## src/rtl/boot_loader_if.sv

```systemverilog
// Byte-stream receive link plus instruction-memory write port and core-release status
// of the program loader, bundled so the loader and its environment share one port.
interface boot_loader_if;
    logic        rx_valid;
    logic [7:0]  rx_data;
    logic        rx_ready;
    logic        imem_we;
    logic [31:0] imem_addr;
    logic [31:0] imem_wdata;
    logic        cpu_reset;
    logic        done;
    logic        error;

    modport master (
        output rx_valid, rx_data,
        input  rx_ready, imem_we, imem_addr, imem_wdata, cpu_reset, done, error
    );

    modport slave (
        input  rx_valid, rx_data,
        output rx_ready, imem_we, imem_addr, imem_wdata, cpu_reset, done, error
    );
endinterface

```

## src/rtl/boot_loader.sv

```systemverilog
// Receives a framed program (16-bit word count, big-endian words, XOR checksum), writes it
// into instruction memory and releases the core only once the checksum matches.
module boot_loader #(
    parameter int          MAX_WORDS = 32,
    parameter logic [31:0] ADDR_BASE = 32'h0
) (
    input  logic         clk,
    input  logic         reset,
    boot_loader_if.slave bus
);
    typedef enum logic [2:0] {CNT_HI, CNT_LO, DATA, CHECK, RUN, ERR} state_t;

    state_t      state_q, state_d;
    logic [15:0] n_q, n_d;
    logic [7:0]  csum_q, csum_d;
    logic [15:0] word_idx_q, word_idx_d;
    logic [1:0]  byte_idx_q, byte_idx_d;
    logic [23:0] shift_q, shift_d;
    logic        rx_ready_q, rx_ready_d;
    logic        imem_we_q, imem_we_d;
    logic [31:0] imem_addr_q, imem_addr_d;
    logic [31:0] imem_wdata_q, imem_wdata_d;
    logic        cpu_reset_q, cpu_reset_d;
    logic        done_q, done_d;
    logic        error_q, error_d;

    logic        accept;
    logic [15:0] n_full;
    logic [15:0] word_idx_inc;

    assign accept       = bus.rx_valid && rx_ready_q;
    assign n_full       = {n_q[15:8], bus.rx_data};
    assign word_idx_inc = word_idx_q + 16'd1;

    always_comb begin
        state_d      = state_q;
        n_d          = n_q;
        csum_d       = csum_q;
        word_idx_d   = word_idx_q;
        byte_idx_d   = byte_idx_q;
        shift_d      = shift_q;
        imem_we_d    = 1'b0;
        imem_addr_d  = imem_addr_q;
        imem_wdata_d = imem_wdata_q;

        case (state_q)
            CNT_HI: if (accept) begin
                n_d     = {bus.rx_data, 8'h00};
                csum_d  = bus.rx_data;
                state_d = CNT_LO;
            end
            CNT_LO: if (accept) begin
                n_d    = n_full;
                csum_d = csum_q ^ bus.rx_data;
                // Full 16-bit compare so huge counts are rejected instead of wrapping.
                if ({16'h0, n_full} > 32'(MAX_WORDS)) begin
                    state_d = ERR;
                end else if (n_full == 16'd0) begin
                    state_d = CHECK;
                end else begin
                    state_d    = DATA;
                    word_idx_d = 16'd0;
                    byte_idx_d = 2'd0;
                end
            end
            DATA: if (accept) begin
                csum_d     = csum_q ^ bus.rx_data;
                shift_d    = {shift_q[15:0], bus.rx_data};
                byte_idx_d = byte_idx_q + 2'd1;
                if (byte_idx_q == 2'd3) begin
                    imem_we_d    = 1'b1;
                    imem_addr_d  = ADDR_BASE + {14'h0, word_idx_q, 2'b00};
                    imem_wdata_d = {shift_q, bus.rx_data};
                    word_idx_d   = word_idx_inc;
                    if (word_idx_inc == n_q) begin
                        state_d = CHECK;
                    end
                end
            end
            CHECK: if (accept) begin
                state_d = (bus.rx_data == csum_q) ? RUN : ERR;
            end
            default: ;
        endcase

        rx_ready_d  = (state_d == CNT_HI) || (state_d == CNT_LO) ||
                      (state_d == DATA)   || (state_d == CHECK);
        cpu_reset_d = (state_d != RUN);
        done_d      = (state_d == RUN);
        error_d     = (state_d == ERR);
    end

    always_ff @(posedge clk or posedge reset) begin
        if (reset) begin
            state_q      <= CNT_HI;
            n_q          <= 16'd0;
            csum_q       <= 8'h00;
            word_idx_q   <= 16'd0;
            byte_idx_q   <= 2'd0;
            shift_q      <= 24'h0;
            rx_ready_q   <= 1'b0;
            imem_we_q    <= 1'b0;
            imem_addr_q  <= ADDR_BASE;
            imem_wdata_q <= 32'h0;
            cpu_reset_q  <= 1'b1;
            done_q       <= 1'b0;
            error_q      <= 1'b0;
        end else begin
            state_q      <= state_d;
            n_q          <= n_d;
            csum_q       <= csum_d;
            word_idx_q   <= word_idx_d;
            byte_idx_q   <= byte_idx_d;
            shift_q      <= shift_d;
            rx_ready_q   <= rx_ready_d;
            imem_we_q    <= imem_we_d;
            imem_addr_q  <= imem_addr_d;
            imem_wdata_q <= imem_wdata_d;
            cpu_reset_q  <= cpu_reset_d;
            done_q       <= done_d;
            error_q      <= error_d;
        end
    end

    assign bus.rx_ready   = rx_ready_q;
    assign bus.imem_we    = imem_we_q;
    assign bus.imem_addr  = imem_addr_q;
    assign bus.imem_wdata = imem_wdata_q;
    assign bus.cpu_reset  = cpu_reset_q;
    assign bus.done       = done_q;
    assign bus.error      = error_q;
endmodule

```

## src/flat_wrapper.sv

```systemverilog
// flat-port wrapper written by rule: the top's interface ports become plain ports
module boot_loader_flat 
#(
    parameter int          MAX_WORDS = 32,
    parameter logic [31:0] ADDR_BASE = 32'h0
)
  (clk, reset, bus_rx_valid, bus_rx_data, bus_rx_ready, bus_imem_we, bus_imem_addr, bus_imem_wdata, bus_cpu_reset, bus_done, bus_error);
  boot_loader_if bus_i ();
  input  logic clk;
  input  logic reset;
  input wire logic [$bits(bus_i.rx_valid)-1:0] bus_rx_valid;
  input wire logic [$bits(bus_i.rx_data)-1:0] bus_rx_data;
  output wire logic [$bits(bus_i.rx_ready)-1:0] bus_rx_ready;
  output wire logic [$bits(bus_i.imem_we)-1:0] bus_imem_we;
  output wire logic [$bits(bus_i.imem_addr)-1:0] bus_imem_addr;
  output wire logic [$bits(bus_i.imem_wdata)-1:0] bus_imem_wdata;
  output wire logic [$bits(bus_i.cpu_reset)-1:0] bus_cpu_reset;
  output wire logic [$bits(bus_i.done)-1:0] bus_done;
  output wire logic [$bits(bus_i.error)-1:0] bus_error;
  assign bus_i.rx_valid = bus_rx_valid;
  assign bus_i.rx_data = bus_rx_data;
  assign bus_rx_ready = bus_i.rx_ready;
  assign bus_imem_we = bus_i.imem_we;
  assign bus_imem_addr = bus_i.imem_addr;
  assign bus_imem_wdata = bus_i.imem_wdata;
  assign bus_cpu_reset = bus_i.cpu_reset;
  assign bus_done = bus_i.done;
  assign bus_error = bus_i.error;
  boot_loader #(.MAX_WORDS(MAX_WORDS), .ADDR_BASE(ADDR_BASE)) u_core (.clk(clk), .reset(reset), .bus(bus_i));
endmodule
```

## config.mk

```make
export PLATFORM = asap7
export DESIGN_NAME = boot_loader_flat
export DESIGN_NICKNAME = d
export VERILOG_FILES = /design/src/rtl/boot_loader_if.sv /design/src/rtl/boot_loader.sv /design/src/flat_wrapper.sv
export SDC_FILE = /design/constraint.sdc
export NUM_CORES = 1
export LEC_CHECK = 0
export ABC_AREA = 1
export BUFFER_PORTS_ARGS = -buffer_cell BUFx2_ASAP7_75t_R
export CORE_UTILIZATION = 30
export CORNER = TC
export DETAILED_ROUTE_END_ITERATION = 7
export PLACE_DENSITY = 0.49
export SLEW_MARGIN = 20
export SYNTH_ARGS = -nofsm -noshare
export SYNTH_HDL_FRONTEND = slang
export SYNTH_SLANG_ARGS = --single-unit
```

## constraint.sdc

```tcl
# times in ps, capacitances in fF
create_clock -name clk -period 1430 [get_ports clk]
set_clock_uncertainty 15 [all_clocks]
set_input_delay 143 -clock clk [delete_from_list [all_inputs] [get_ports clk]]
set_output_delay 143 -clock clk [all_outputs]
set_load 5 [all_outputs]
```

### Word level (Yosys, flattened, before mapping)

Cells that the tools add are included.
W data, S select, Z words.

| storage, ports and cells | value |
|---|---|
| flip-flop bits (word level) | 122 |

| operators by class | value |
|---|---|
| eq/ne operators | 19 |
| bitwise gates (word level) | 2 |
| add/subtract/negate cells | 2 |
| reductions and logical operators | 18 |
| multiplexer cells | 30 |
| magnitude comparators | 1 |

Operators by type and width:

| kind | number |
|---|---|
| $mux W16 | 6 |
| $pmux W16 S2 | 2 |
| $mux W8 | 3 |
| $mux W3 | 7 |
| $add A16 B1 Y16 const B | 1 |
| $eq A16 B16 Y1 | 1 |
| $gt A16 B6 Y1 const B | 1 |
| $logic_not A16 Y1 | 1 |
| $pmux W8 S2 | 1 |
| $eq A3 B2 Y1 const B | 4 |
| $pmux W3 S4 | 1 |
| $reduce_and A3 Y1 | 4 |
| $ne A2 B1 Y1 const B | 5 |
| $eq A8 B8 Y1 | 1 |
| $mux W2 | 4 |
| $xor A8 B8 Y8 | 1 |
| $eq A3 B1 Y1 const B | 2 |
| $eq A3 B3 Y1 const B | 2 |
| $logic_not A3 Y1 | 2 |
| $reduce_and A6 Y1 | 1 |
| $reduce_bool A2 Y1 | 3 |
| $mux W1 | 5 |
| $reduce_and A5 Y1 | 1 |
| $ne A2 B2 Y1 const B | 2 |
| other kinds (9) | 11 |

### Depth between registers and ports, before layout

Gate-level depths: netlist of the first run.

| logic depth | value |
|---|---|
| depth after elaboration | 10 |
| gate-level depth with buffers | 13 |

### Worst setup path before layout of the first run

Ideal clock, no wire load.

| path | value |
|---|---|
| path kind | in2reg |
| start point | in bus_rx_valid |
| end point | reg u_core.word_idx_q[5] |
| stages on the path | 9 |
| path slack | 1049.2 ps |
| setup time | 27.5 ps |
| arrival time | 338.4 ps |
| cell sequence | NAND2x1 INVx1 AND2x2 BUFx3 INVx4 AOI21x1 AND2x4 BUFx4f OAI21x1 |

| on the way | value |
|---|---|
| longest elaborated chain between the ends | 3 |
| elaborated cells between the ends (all ways) | 4 |
| those cells by class | eq/ne: 2; reduce/logical: 2 |

RTL lines:

| item | line | text |
|---|---|---|
| from (decl) | flat_wrapper.sv:11 | `input wire logic [$bits(bus_i.rx_valid)-1:0] bus_rx_valid;` |
| $logic_and A1 B1 Y1 * | boot_loader.sv:31 | `assign accept = bus.rx_valid && rx_ready_q;` |
| $ne A2 B1 Y1 (no line) | n/a |  |
| $reduce_and A6 Y1 (no line) * | n/a |  |
| to (signal assigned) | boot_loader.sv:112 | `word_idx_q <= word_idx_d;` |
| to (decl) | boot_loader.sv:16 | `logic [15:0] word_idx_q, word_idx_d;` |

Every way passes the cells marked *; elsewhere a longest branch is shown, timed or not.
A chain may end at the register's enable or synchronous reset.

### Final worst setup path of the first run

| path | value |
|---|---|
| start point | reg u_core.state_q[2] |
| end point | reg u_core.word_idx_q[11] |

| on the way | value |
|---|---|
| longest elaborated chain between the ends | 3 |
| elaborated cells between the ends (all ways) | 10 |
| those cells by class | eq/ne: 7; mux: 1; reduce/logical: 2 |

RTL lines:

| item | line | text |
|---|---|---|
| from (decl) | boot_loader.sv:13 | `state_t state_q, state_d;` |
| from (signal assigned) | boot_loader.sv:109 | `state_q <= state_d;` |
| $eq A3 B2 Y1 / $eq A3 B1 Y1 (equally long branches) | boot_loader.sv:46 | `case (state_q)` |
| $ne A2 B1 Y1 (no line) (tied with other cells) | n/a |  |
| $reduce_and A6 Y1 (no line) | n/a |  |

Several ways; a longest one is shown, not always the timed one.

==> run metrics, run 1 <==
Initial DRC Count=164; CTS tree=done; Resize count post-CTS=0; worst min path class=flip-flop to flip-flop; Worst-Skew Late Latency=84 ps; Worst path depth=5; Slew headroom=0.178; post-synthesis sequential area ratio=0.459; Die H=20.3 um; DR WL M3=920 um; GRT Total Usage=0.0604; Initial Util=0.305; cell with the most instances after synthesis=INVx1; post-synthesis async set-or-reset flop share=1.00; clock transition at the registers of the reported paths=16 ps; DP Worst Slack=905 ps; total number of vias=6,266; root buffer cell=BUFx4; Max H-tree Level=4; Max Clk Rate=2250 MHz; Layout area overhead=16.5%; DRC Markers=0; pwr dens=3930 nW/um^2; Final Worst Setup Slack=986 ps; Die ar.=413 um^2; worst vdd ir=1.16 mV; Post-Route Setup TNS=0 ps; sequential fraction of design power=0.320; Post-Layout Cell Count=1,052; combinational power share=0.449; CP endpoint=u_core.word_idx_q[11]$_DFFE_PP0P_; synth unique cells=34; CP required=1476 ps; via-per-instance ratio=5.96; Clk pwr share=0.231; crit end category=flip-flop; worst reg2reg path endpoint=u_core.word_idx_q[11]$_DFFE_PP0P_; routed wire length=1.99 mm; largest net degree at the start of global routing=123; share of layout cells above drive strength 1=0.181; CTS Sinks=122; Post-synth top cells=INVx1, DFFASRHQNx1, NOR2x1, AO21x1; number of setup buffers added after CTS=0; FF-to-FF Start=u_core.state_q[2]$_DFF_PP0_; Mapped Avg Cell Area=0.137 um^2; dpl hpwl=1.44 mm; WL M2=909 um; CTS Buf Count=17; hold_buf cts=0; I/O Buffers=63; TritonRoute pass-1 iters=3; Final GP Congestion=0.551; Tmin final=444 ps; endpoints failing setup=0; clock buffer depth=2; Sw Ratio=0.450; top cells by area, synth=DFFASRHQNx1, NOR2x1, AO21x1, INVx1, OAI21x1; IO Pins=80; Syn. warnings=1; Total Nets Final=916; # diodes=0; critical path class=flip-flop to flip-flop; Critical path origin=u_core.state_q[2]$_DFF_PP0_; drt wl/cell=1.90 um; die width=20.3 um; R2R cell count=5; CP startpoint kind=flip-flop; Leakage=81.1 nW; worst stage delay on the critical path=90 ps; Yosys reg bits=122; Cell Rows=67; post-synth top area share=0.459; status=complete, no violations; global route overflow=0; Mapped Cells=736; Post-DRT Antenna Nets=0; Reg2Reg Setup Slack=986 ps; CP bufs+invs=1; crit-path max FO=78; M4 wire len=116 um; dpl cells=1,018; Final Hold Viols=0; first-pass GRT wire length=3.14 mm; worst hold slack=41.8 ps; NetSw=0.000208 W; vias in the first global route=5,844; Worst Tran Pin Value=263 ps; max-cap viol count=0; core area=330 um^2; CP max-delay cell=OR4x2; Synth Cell Area=101 um^2; unrepaired setup endpoints after global routing=no; Final Cycle Share=0.310; Slew Viols, Final=0; crit path cell chain=NAND2x1, OR4x2, BUFx6f, OR3x1, OAI21x1; Synth area leader=DFFASRHQNx1; critical path arrival=490 ps; Design Power=0.000462 W; predominant post-synthesis flop cell=DFFASRHQNx1; Int Pwr=0.000254 W; Largest delay share family, worst path=simple AND/OR/NAND/NOR gates
## worst reg2reg max path, stage delays in order, from the launching register on
cell	delay, ps
DFFASRHQNx1	76
NAND2x1	27
OR4x2	91
BUFx6f	58
OR3x1	145
OAI21x1	10
## routing by layer
| metal | global-route usage | vias to the layer above | part of all wire |
|---|---|---|---|
| M7 | 0 | - | 0 |
| M6 | 0 | 0 | 0 |
| M5 | 0.0148 | 0 | 0.024 |
| M4 | 0.0181 | 53 | 0.058 |
| M3 | 0.112 | 215 | 0.46 |
| M2 | 0.152 | 3543 | 0.46 |
| M1 | - | 2455 | - |
## area by class of cell
cell class | instances | area, um^2
inverters | 133 | 5.90
tie cells | 138 | 6.04
fillers | 1700 | 213
flip-flops and latches | 122 | 46.2
clock buffers | 18 | 3.54
well taps | 134 | 3.91
multi-input cells | 426 | 44.0
clock inverters | 14 | 2.03
repair buffers | 67 | 5.76
## per-stage QoR
step           cell area (um^2)   util
2_1_floorplan               107      -
3_3_place_gp                111  0.336
3_5_place_dp                111  0.336
4_1_cts                     117  0.353
5_1_grt                     117  0.356
6_report                    117  0.356
## power groups by stage
stage,logic [W],registers (W),clock network [W]
2_1_floorplan,0.000206,0.000135,0
3_3_place_gp,0.000207,0.000151,0
3_5_place_dp,0.000207,0.000150,0
4_1_cts,0.000208,0.000149,0.000108
5_1_grt,0.000219,0.000150,0.000112
6_report,0.000207,0.000148,0.000106
## state kept, by name (all words and copies together) (netlist names)
signal,flops
u_core.byte_idx_q,2
u_core.csum_q,8
u_core.shift_q,24
u_core.state_q,3
u_core.word_idx_q,16
u_core.bus.error,1
u_core.n_q,16
u_core.bus.rx_ready,1
u_core.bus.imem_we,1
u_core.bus.imem_wdata,32
u_core.bus.done,1
u_core.bus.imem_addr,16
u_core.bus.cpu_reset,1
## how the worst min path moves through the flow
stage | start | to | slack [ps] | cells after the start
floorplan | u_core.byte_idx_q[1]$_DFFE_PP0P_ | u_core.byte_idx_q[1]$_DFFE_PP0P_ | 40 | 1
global placement | u_core.byte_idx_q[1]$_DFFE_PP0P_ | u_core.byte_idx_q[1]$_DFFE_PP0P_ | 42 | 1
detailed placement | u_core.byte_idx_q[1]$_DFFE_PP0P_ | u_core.byte_idx_q[1]$_DFFE_PP0P_ | 42 | 1
CTS | u_core.byte_idx_q[1]$_DFFE_PP0P_ | u_core.byte_idx_q[1]$_DFFE_PP0P_ | 42 | 1
global route | u_core.byte_idx_q[1]$_DFFE_PP0P_ | u_core.byte_idx_q[1]$_DFFE_PP0P_ | 45 | 1
finish | u_core.byte_idx_q[1]$_DFFE_PP0P_ | u_core.byte_idx_q[1]$_DFFE_PP0P_ | 42 | 1
## logic make-up after synthesis
| family | Yosys count | share of synthesized area |
|---|---|---|
| other cells | 2 | 0.000868 |
| simple gates | 253 | 0.248 |
| compound gates | 147 | 0.147 |
| flops | 122 | 0.459 |
| buf+inv | 186 | 0.103 |
| xor+xnor | 26 | 0.0417 |
## placed cells by master (no fill, tap or decap), types with 4 or more instances in the layout
| cell type | n |
|---|---|
| AND2x2 | 14 |
| AND3x1 | 27 |
| AND4x1 | 4 |
| AO21x1 | 84 |
| AO22x1 | 8 |
| AOI21x1 | 18 |
| BUFx10 | 16 |
| BUFx2 | 63 |
| DFFASRHQNx1 | 122 |
| INVx1 | 130 |
| INVx3 | 4 |
| INVx4 | 4 |
| INVx5 | 4 |
| NAND2x1 | 42 |
| NAND2x2 | 9 |
| NAND3x1 | 10 |
| NOR2x1 | 111 |
| NOR2x2 | 10 |
| NOR3x1 | 11 |
| OAI21x1 | 34 |
| OR3x1 | 10 |
| TIEHIx1 | 122 |
| TIELOx1 | 16 |
| XOR2x2 | 24 |
Power figures use the tool's default switching activity.
==> run 2, diff against run 1 <==
Settings changed: PLACE_DENSITY 0.49 to 0.51.
Clock period 1430 ps to 360 ps, I/O delays scaled along.
==> run metrics, run 2 (synthesis results as in run 1) <==
I/O Buffers=63; Fill cells=1,747; Cell Rows=67; CP startpoint kind=flip-flop; Tmin final=343 ps; Resize count post-CTS=0; dpl hpwl=1.53 mm; Post-Route Setup TNS=0 ps; Final GP Congestion=0.548; Max Clk Rate=2920 MHz; first-pass GRT wire length=3.24 mm; unrepaired setup endpoints after global routing=no; status=complete, no violations; Die ar.=413 um^2; worst min path class=input port to flip-flop; via-per-instance ratio=5.93; Leakage=87.0 nW; largest net degree at the start of global routing=57; Max H-tree Level=4; Total Nets Final=966; drt wl/cell=1.86 um; Die H=20.3 um; TritonRoute pass-1 iters=3; endpoints failing setup=0; IO Pins=80; CP required=407 ps; max-cap viol count=0; DP Worst Slack=16.2 ps; crit-path max FO=7; clock transition at the registers of the reported paths=14 ps; share of layout cells above drive strength 1=0.223; total number of vias=6,539; Final Hold Viols=0; commonest non-fill, non-tap cell in the layout=INVx1; Post-DRT Antenna Nets=0; GRT Total Usage=0.0626; DRC Markers=0; Reg2Reg Setup Slack=17 ps; global route overflow=0; pwr dens=15,700 nW/um^2; Worst Tran Pin Value=171 ps; number of flip-flops in the largest register=32; core area=330 um^2; CTS tree=done; routed wire length=2.05 mm; most frequent cells in the layout=INVx1, DFFASRHQNx1, TIEHIx1; Layout area overhead=19.7%; CTS Buf Count=17; critical path arrival=390 ps; CTS Sinks=122; Design Power=0.00189 W; worst vdd ir=4.25 mV; crit end category=flip-flop; Final Cycle Share=0.952; Final Worst Setup Slack=17.4 ps; Slew headroom=0.466; critical path class=flip-flop to flip-flop; clock buffer depth=2; Slew Viols, Final=0; Initial Util=0.305; Worst-Skew Late Latency=85 ps; die width=20.3 um; vias in the first global route=6,205; Initial DRC Count=127; root buffer cell=BUFx4; # diodes=0
[run 2: where the power goes]
group	total [W]	switching, W	internal, W
clock network	0.000441	0.000174	0.000267
logic	0.000890	0.000540	0.000350
registers	0.000561	0.0000976	0.000463
[run 2: worst paths after layout]
check                                                       from                                     to  cells after the start
worst max-delay path            u_core.word_idx_q[1]$_DFFE_PP0P_              u_core.bus.done$_DFF_PP0_                     11
worst min-delay path                              bus_rx_data[3]             u_core.n_q[11]$_DFFE_PP0P_                      4
worst max register to register  u_core.word_idx_q[1]$_DFFE_PP0P_              u_core.bus.done$_DFF_PP0_                     11
worst min register to register  u_core.byte_idx_q[1]$_DFFE_PP0P_       u_core.byte_idx_q[1]$_DFFE_PP0P_                      1
max in group asynchronous                                  reset   u_core.bus.imem_wdata[4]$_DFFE_PP0P_                      6
min in group asynchronous                                  reset  u_core.bus.imem_wdata[31]$_DFFE_PP0P_                      5
[run 2: metrics by stage]
stage / std cells / area (um^2) / hold slack [ps] / util
global placement: 1045 / 113 / 41.5 / 0.344
detailed placement: 1045 / 113 / 42.0 / 0.344
floorplan: 872 / 107 / 27.7 / -
global route: 1102 / 121 / 0.181 / 0.365
CTS: 1096 / 120 / 0.878 / 0.364
finish: 1102 / 121 / 3.80 / 0.365
[run 2: per-layer routing]
metal / GRT usage / part of all wire / vias up / wire length, um
M7: 0 / 0 / - / 0
M6: 0 / 0 / 0 / 0
M5: 0.0170 / 0.026 / 0 / 53
M4: 0.0177 / 0.060 / 56 / 122
M3: 0.119 / 0.47 / 243 / 968
M2: 0.153 / 0.44 / 3687 / 903
M1: - / - / 2553 / -
[run 2: timing repair]
action / CTS / global route
hold buffers: 19 / 2
setup endpoints to repair: 0 / 1
hold endpoints to repair: 76 / 3
setup buffers: 0 / 4
[run 2: final cells by class]
cell class              count  area (um^2)  area share
clock inverters             7        0.642     0.00532
clock buffers              25         4.58      0.0380
inverters                 133         5.90      0.0490
repair buffers            117         9.30      0.0771
flip-flops and latches    122         46.2       0.384
tie cells                 138         6.04      0.0501
multi-input cells         426         44.0       0.365
well taps                 134         3.91      0.0324
[run 2: worst max-delay path: stages, from the launching register on]
cell and delay (ps):
DFFASRHQNx1 74, NOR2x2 31, NAND2x2 40, NOR2x2 28
NOR2x2 18, XOR2x1 24, NOR2x1 18, NAND2x2 18
NOR2x1 13, NAND2x1 14, OAI21x1 12, AOI21x1 12
==> run 3, diff against run 2 <==
Settings changed: BUFFER_PORTS_ARGS -buffer_cell BUFx2_ASAP7_75t_R to -buffer_cell BUFx3_ASAP7_75t_R, SETUP_SLACK_MARGIN from default to 15.0.
==> run metrics, run 3 (synthesis results as in run 1) <==
status=complete, no violations; Post-DRT Antenna Nets=0; Final Cycle Share=0.938; Max Clk Rate=2960 MHz; NetSw=0.000838 W; Clk pwr share=0.231; via-per-instance ratio=5.93; crit end category=flip-flop; Final Worst Setup Slack=22.2 ps; global route overflow=0; Layout area overhead=22.4%; largest net degree at the start of global routing=52; sequential fraction of design power=0.286; Tmin final=338 ps; worst stage delay on the critical path=77 ps; share of layout cells above drive strength 1=0.238; fin area=123 um^2; Int Pwr=0.00112 W; Post-Route Setup TNS=0 ps; crit path cell chain=NOR2x2, NAND2x2, NOR2x2, NOR2x2, XOR2x1, NOR2x1, NAND2x2, NOR2x1, NAND2x1, OAI21x1, AOI21x1; Top cell by count, worst path=NOR2x2; combinational power share=0.483; root buffer cell=BUFx4; Leakage=92.4 nW; first-pass GRT wire length=3.24 mm; Max H-tree Level=4; Slew Viols, Final=0; CTS tree=done; Worst-Skew Late Latency=85 ps; Final GP Congestion=0.551; clock buffer depth=2; worst vdd ir=5.23 mV; I/O Buffers=63; Fill cells=1,755; worst min path class=input port to flip-flop; most frequent cells in the layout=INVx1, DFFASRHQNx1, TIEHIx1; Final Hold Viols=0; Total Nets Final=979; Cell Rows=67; post-layout util=0.373; vias in the first global route=6,199; routed wire length=2.07 mm; CTS Buf Count=17; CP bufs+invs=0; Initial DRC Count=108; CP required=408 ps; drt wl/cell=1.86 um; dpl hpwl=1.52 mm; Post-Layout Cell Count=1,115; Slew headroom=0.559; critical path class=flip-flop to flip-flop; Initial Util=0.305; crit-path max FO=7; DP Worst Slack=17.2 ps; clock transition at the registers of the reported paths=16 ps; GRT Total Usage=0.0627; critical path arrival=385 ps; DRC Markers=0; TritonRoute pass-1 iters=4; core area=330 um^2; total number of vias=6,611; unrepaired setup endpoints after global routing=yes; pwr dens=15,900 nW/um^2; max-cap viol count=0; DP Area=114 um^2; # diodes=0; IO Pins=80; die width=20.3 um; Die H=20.3 um; Worst Tran Pin Value=141 ps; commonest non-fill, non-tap cell in the layout=INVx1; CP startpoint kind=flip-flop; CTS Sinks=122; endpoints failing setup=0; Sw Ratio=0.428; Largest delay share family, worst path=simple AND/OR/NAND/NOR gates; number of flip-flops in the largest register=32; dpl cells=1,043; Die ar.=413 um^2; CP max-delay cell=DFFASRHQNx1
## run 3: changes by cell type in the layout (fill, tap and decap cells not counted)
cell | previous run | this run
BUFx10 | 21 | 22
BUFx2 | 87 | 28
BUFx3 | 29 | 98
CKINVDCx5p33 | 0 | 1
INVx1 | 130 | 129
INVx2 | 1 | 2
INVx3 | 3 | 2
INVx6 | 1 | 3
NAND2x1 | 42 | 41
NAND2x2 | 9 | 10
NOR2x1 | 111 | 110
NOR2x2 | 10 | 11
NOR3x1 | 11 | 10
NOR3x2 | 0 | 1
## run 3: area by class of cell
cell class / count / area (um^2) / area share
Sequential cell: 122 / 46.2 / 0.375
Multi-Input combinational cell: 426 / 44.2 / 0.359
Timing Repair Buffer: 130 / 11.4 / 0.0924
Tie cell: 138 / 6.04 / 0.0490
Inverter: 133 / 5.92 / 0.0480
Clock buffer: 23 / 4.43 / 0.0360
Tap cell: 134 / 3.91 / 0.0317
Clock inverter: 9 / 1.12 / 0.00911
## run 3: layer usage
metal / GRT usage / vias up / wire (um)
M4: 0.0191 / 61 / 143
M1: - / 2578 / -
M3: 0.119 / 258 / 977
M7: 0 / - / 0
M5: 0.0172 / 0 / 56
M2: 0.152 / 3714 / 894
M6: 0 / 0 / 0
## run 3: power by group through the flow
stage	logic [W]	registers [W]	clock network [W]
2_1_floorplan	0.000818	0.000535	0
3_3_place_gp	0.000893	0.000571	0
3_5_place_dp	0.000894	0.000570	0
4_1_cts	0.000903	0.000564	0.000459
5_1_grt	0.000993	0.000567	0.000472
6_report	0.000945	0.000559	0.000453
## run 3: worst paths after layout
path / start / to / slack (ps) / depth (start not counted)
min in group asynchronous: reset / u_core.n_q[14]$_DFFE_PP0P_ / 7 / 5
setup reg to reg: u_core.word_idx_q[3]$_DFFE_PP0P_ / u_core.bus.done$_DFF_PP0_ / 22 / 11
setup / recovery: u_core.word_idx_q[3]$_DFFE_PP0P_ / u_core.bus.done$_DFF_PP0_ / 22 / 11
max in group asynchronous: reset / u_core.csum_q[2]$_DFFE_PP0P_ / 227 / 6
hold / removal: bus_rx_data[5] / u_core.n_q[5]$_DFFE_PP0P_ / 7 / 4
hold reg to reg: u_core.byte_idx_q[1]$_DFFE_PP0P_ / u_core.byte_idx_q[1]$_DFFE_PP0P_ / 42 / 1
## run 3: worst register-to-register path: stages, from the launching register on
cell and delay (ps):
DFFASRHQNx1 77, NOR2x2 27, NAND2x2 37, NOR2x2 33
NOR2x2 19, XOR2x1 24, NOR2x1 17, NAND2x2 17
NOR2x1 14, NAND2x1 14, OAI21x1 12, AOI21x1 12
## run 3: repair_timing
item	in CTS	in global routing
endpoints found under the hold margin	86	1
hold buffers	26	1
endpoints found under the setup margin	0	4
setup buffers	0	13
gates resized for setup	0	3
## run 3: stage by stage
step / hold WS, ps / power (W)
finish: 7.11 / 0.00196
global route: 2.52 / 0.00203
CTS: 0.627 / 0.00193
detailed placement: 42.0 / 0.00146
global placement: 43.2 / 0.00146
floorplan: 27.7 / 0.00135
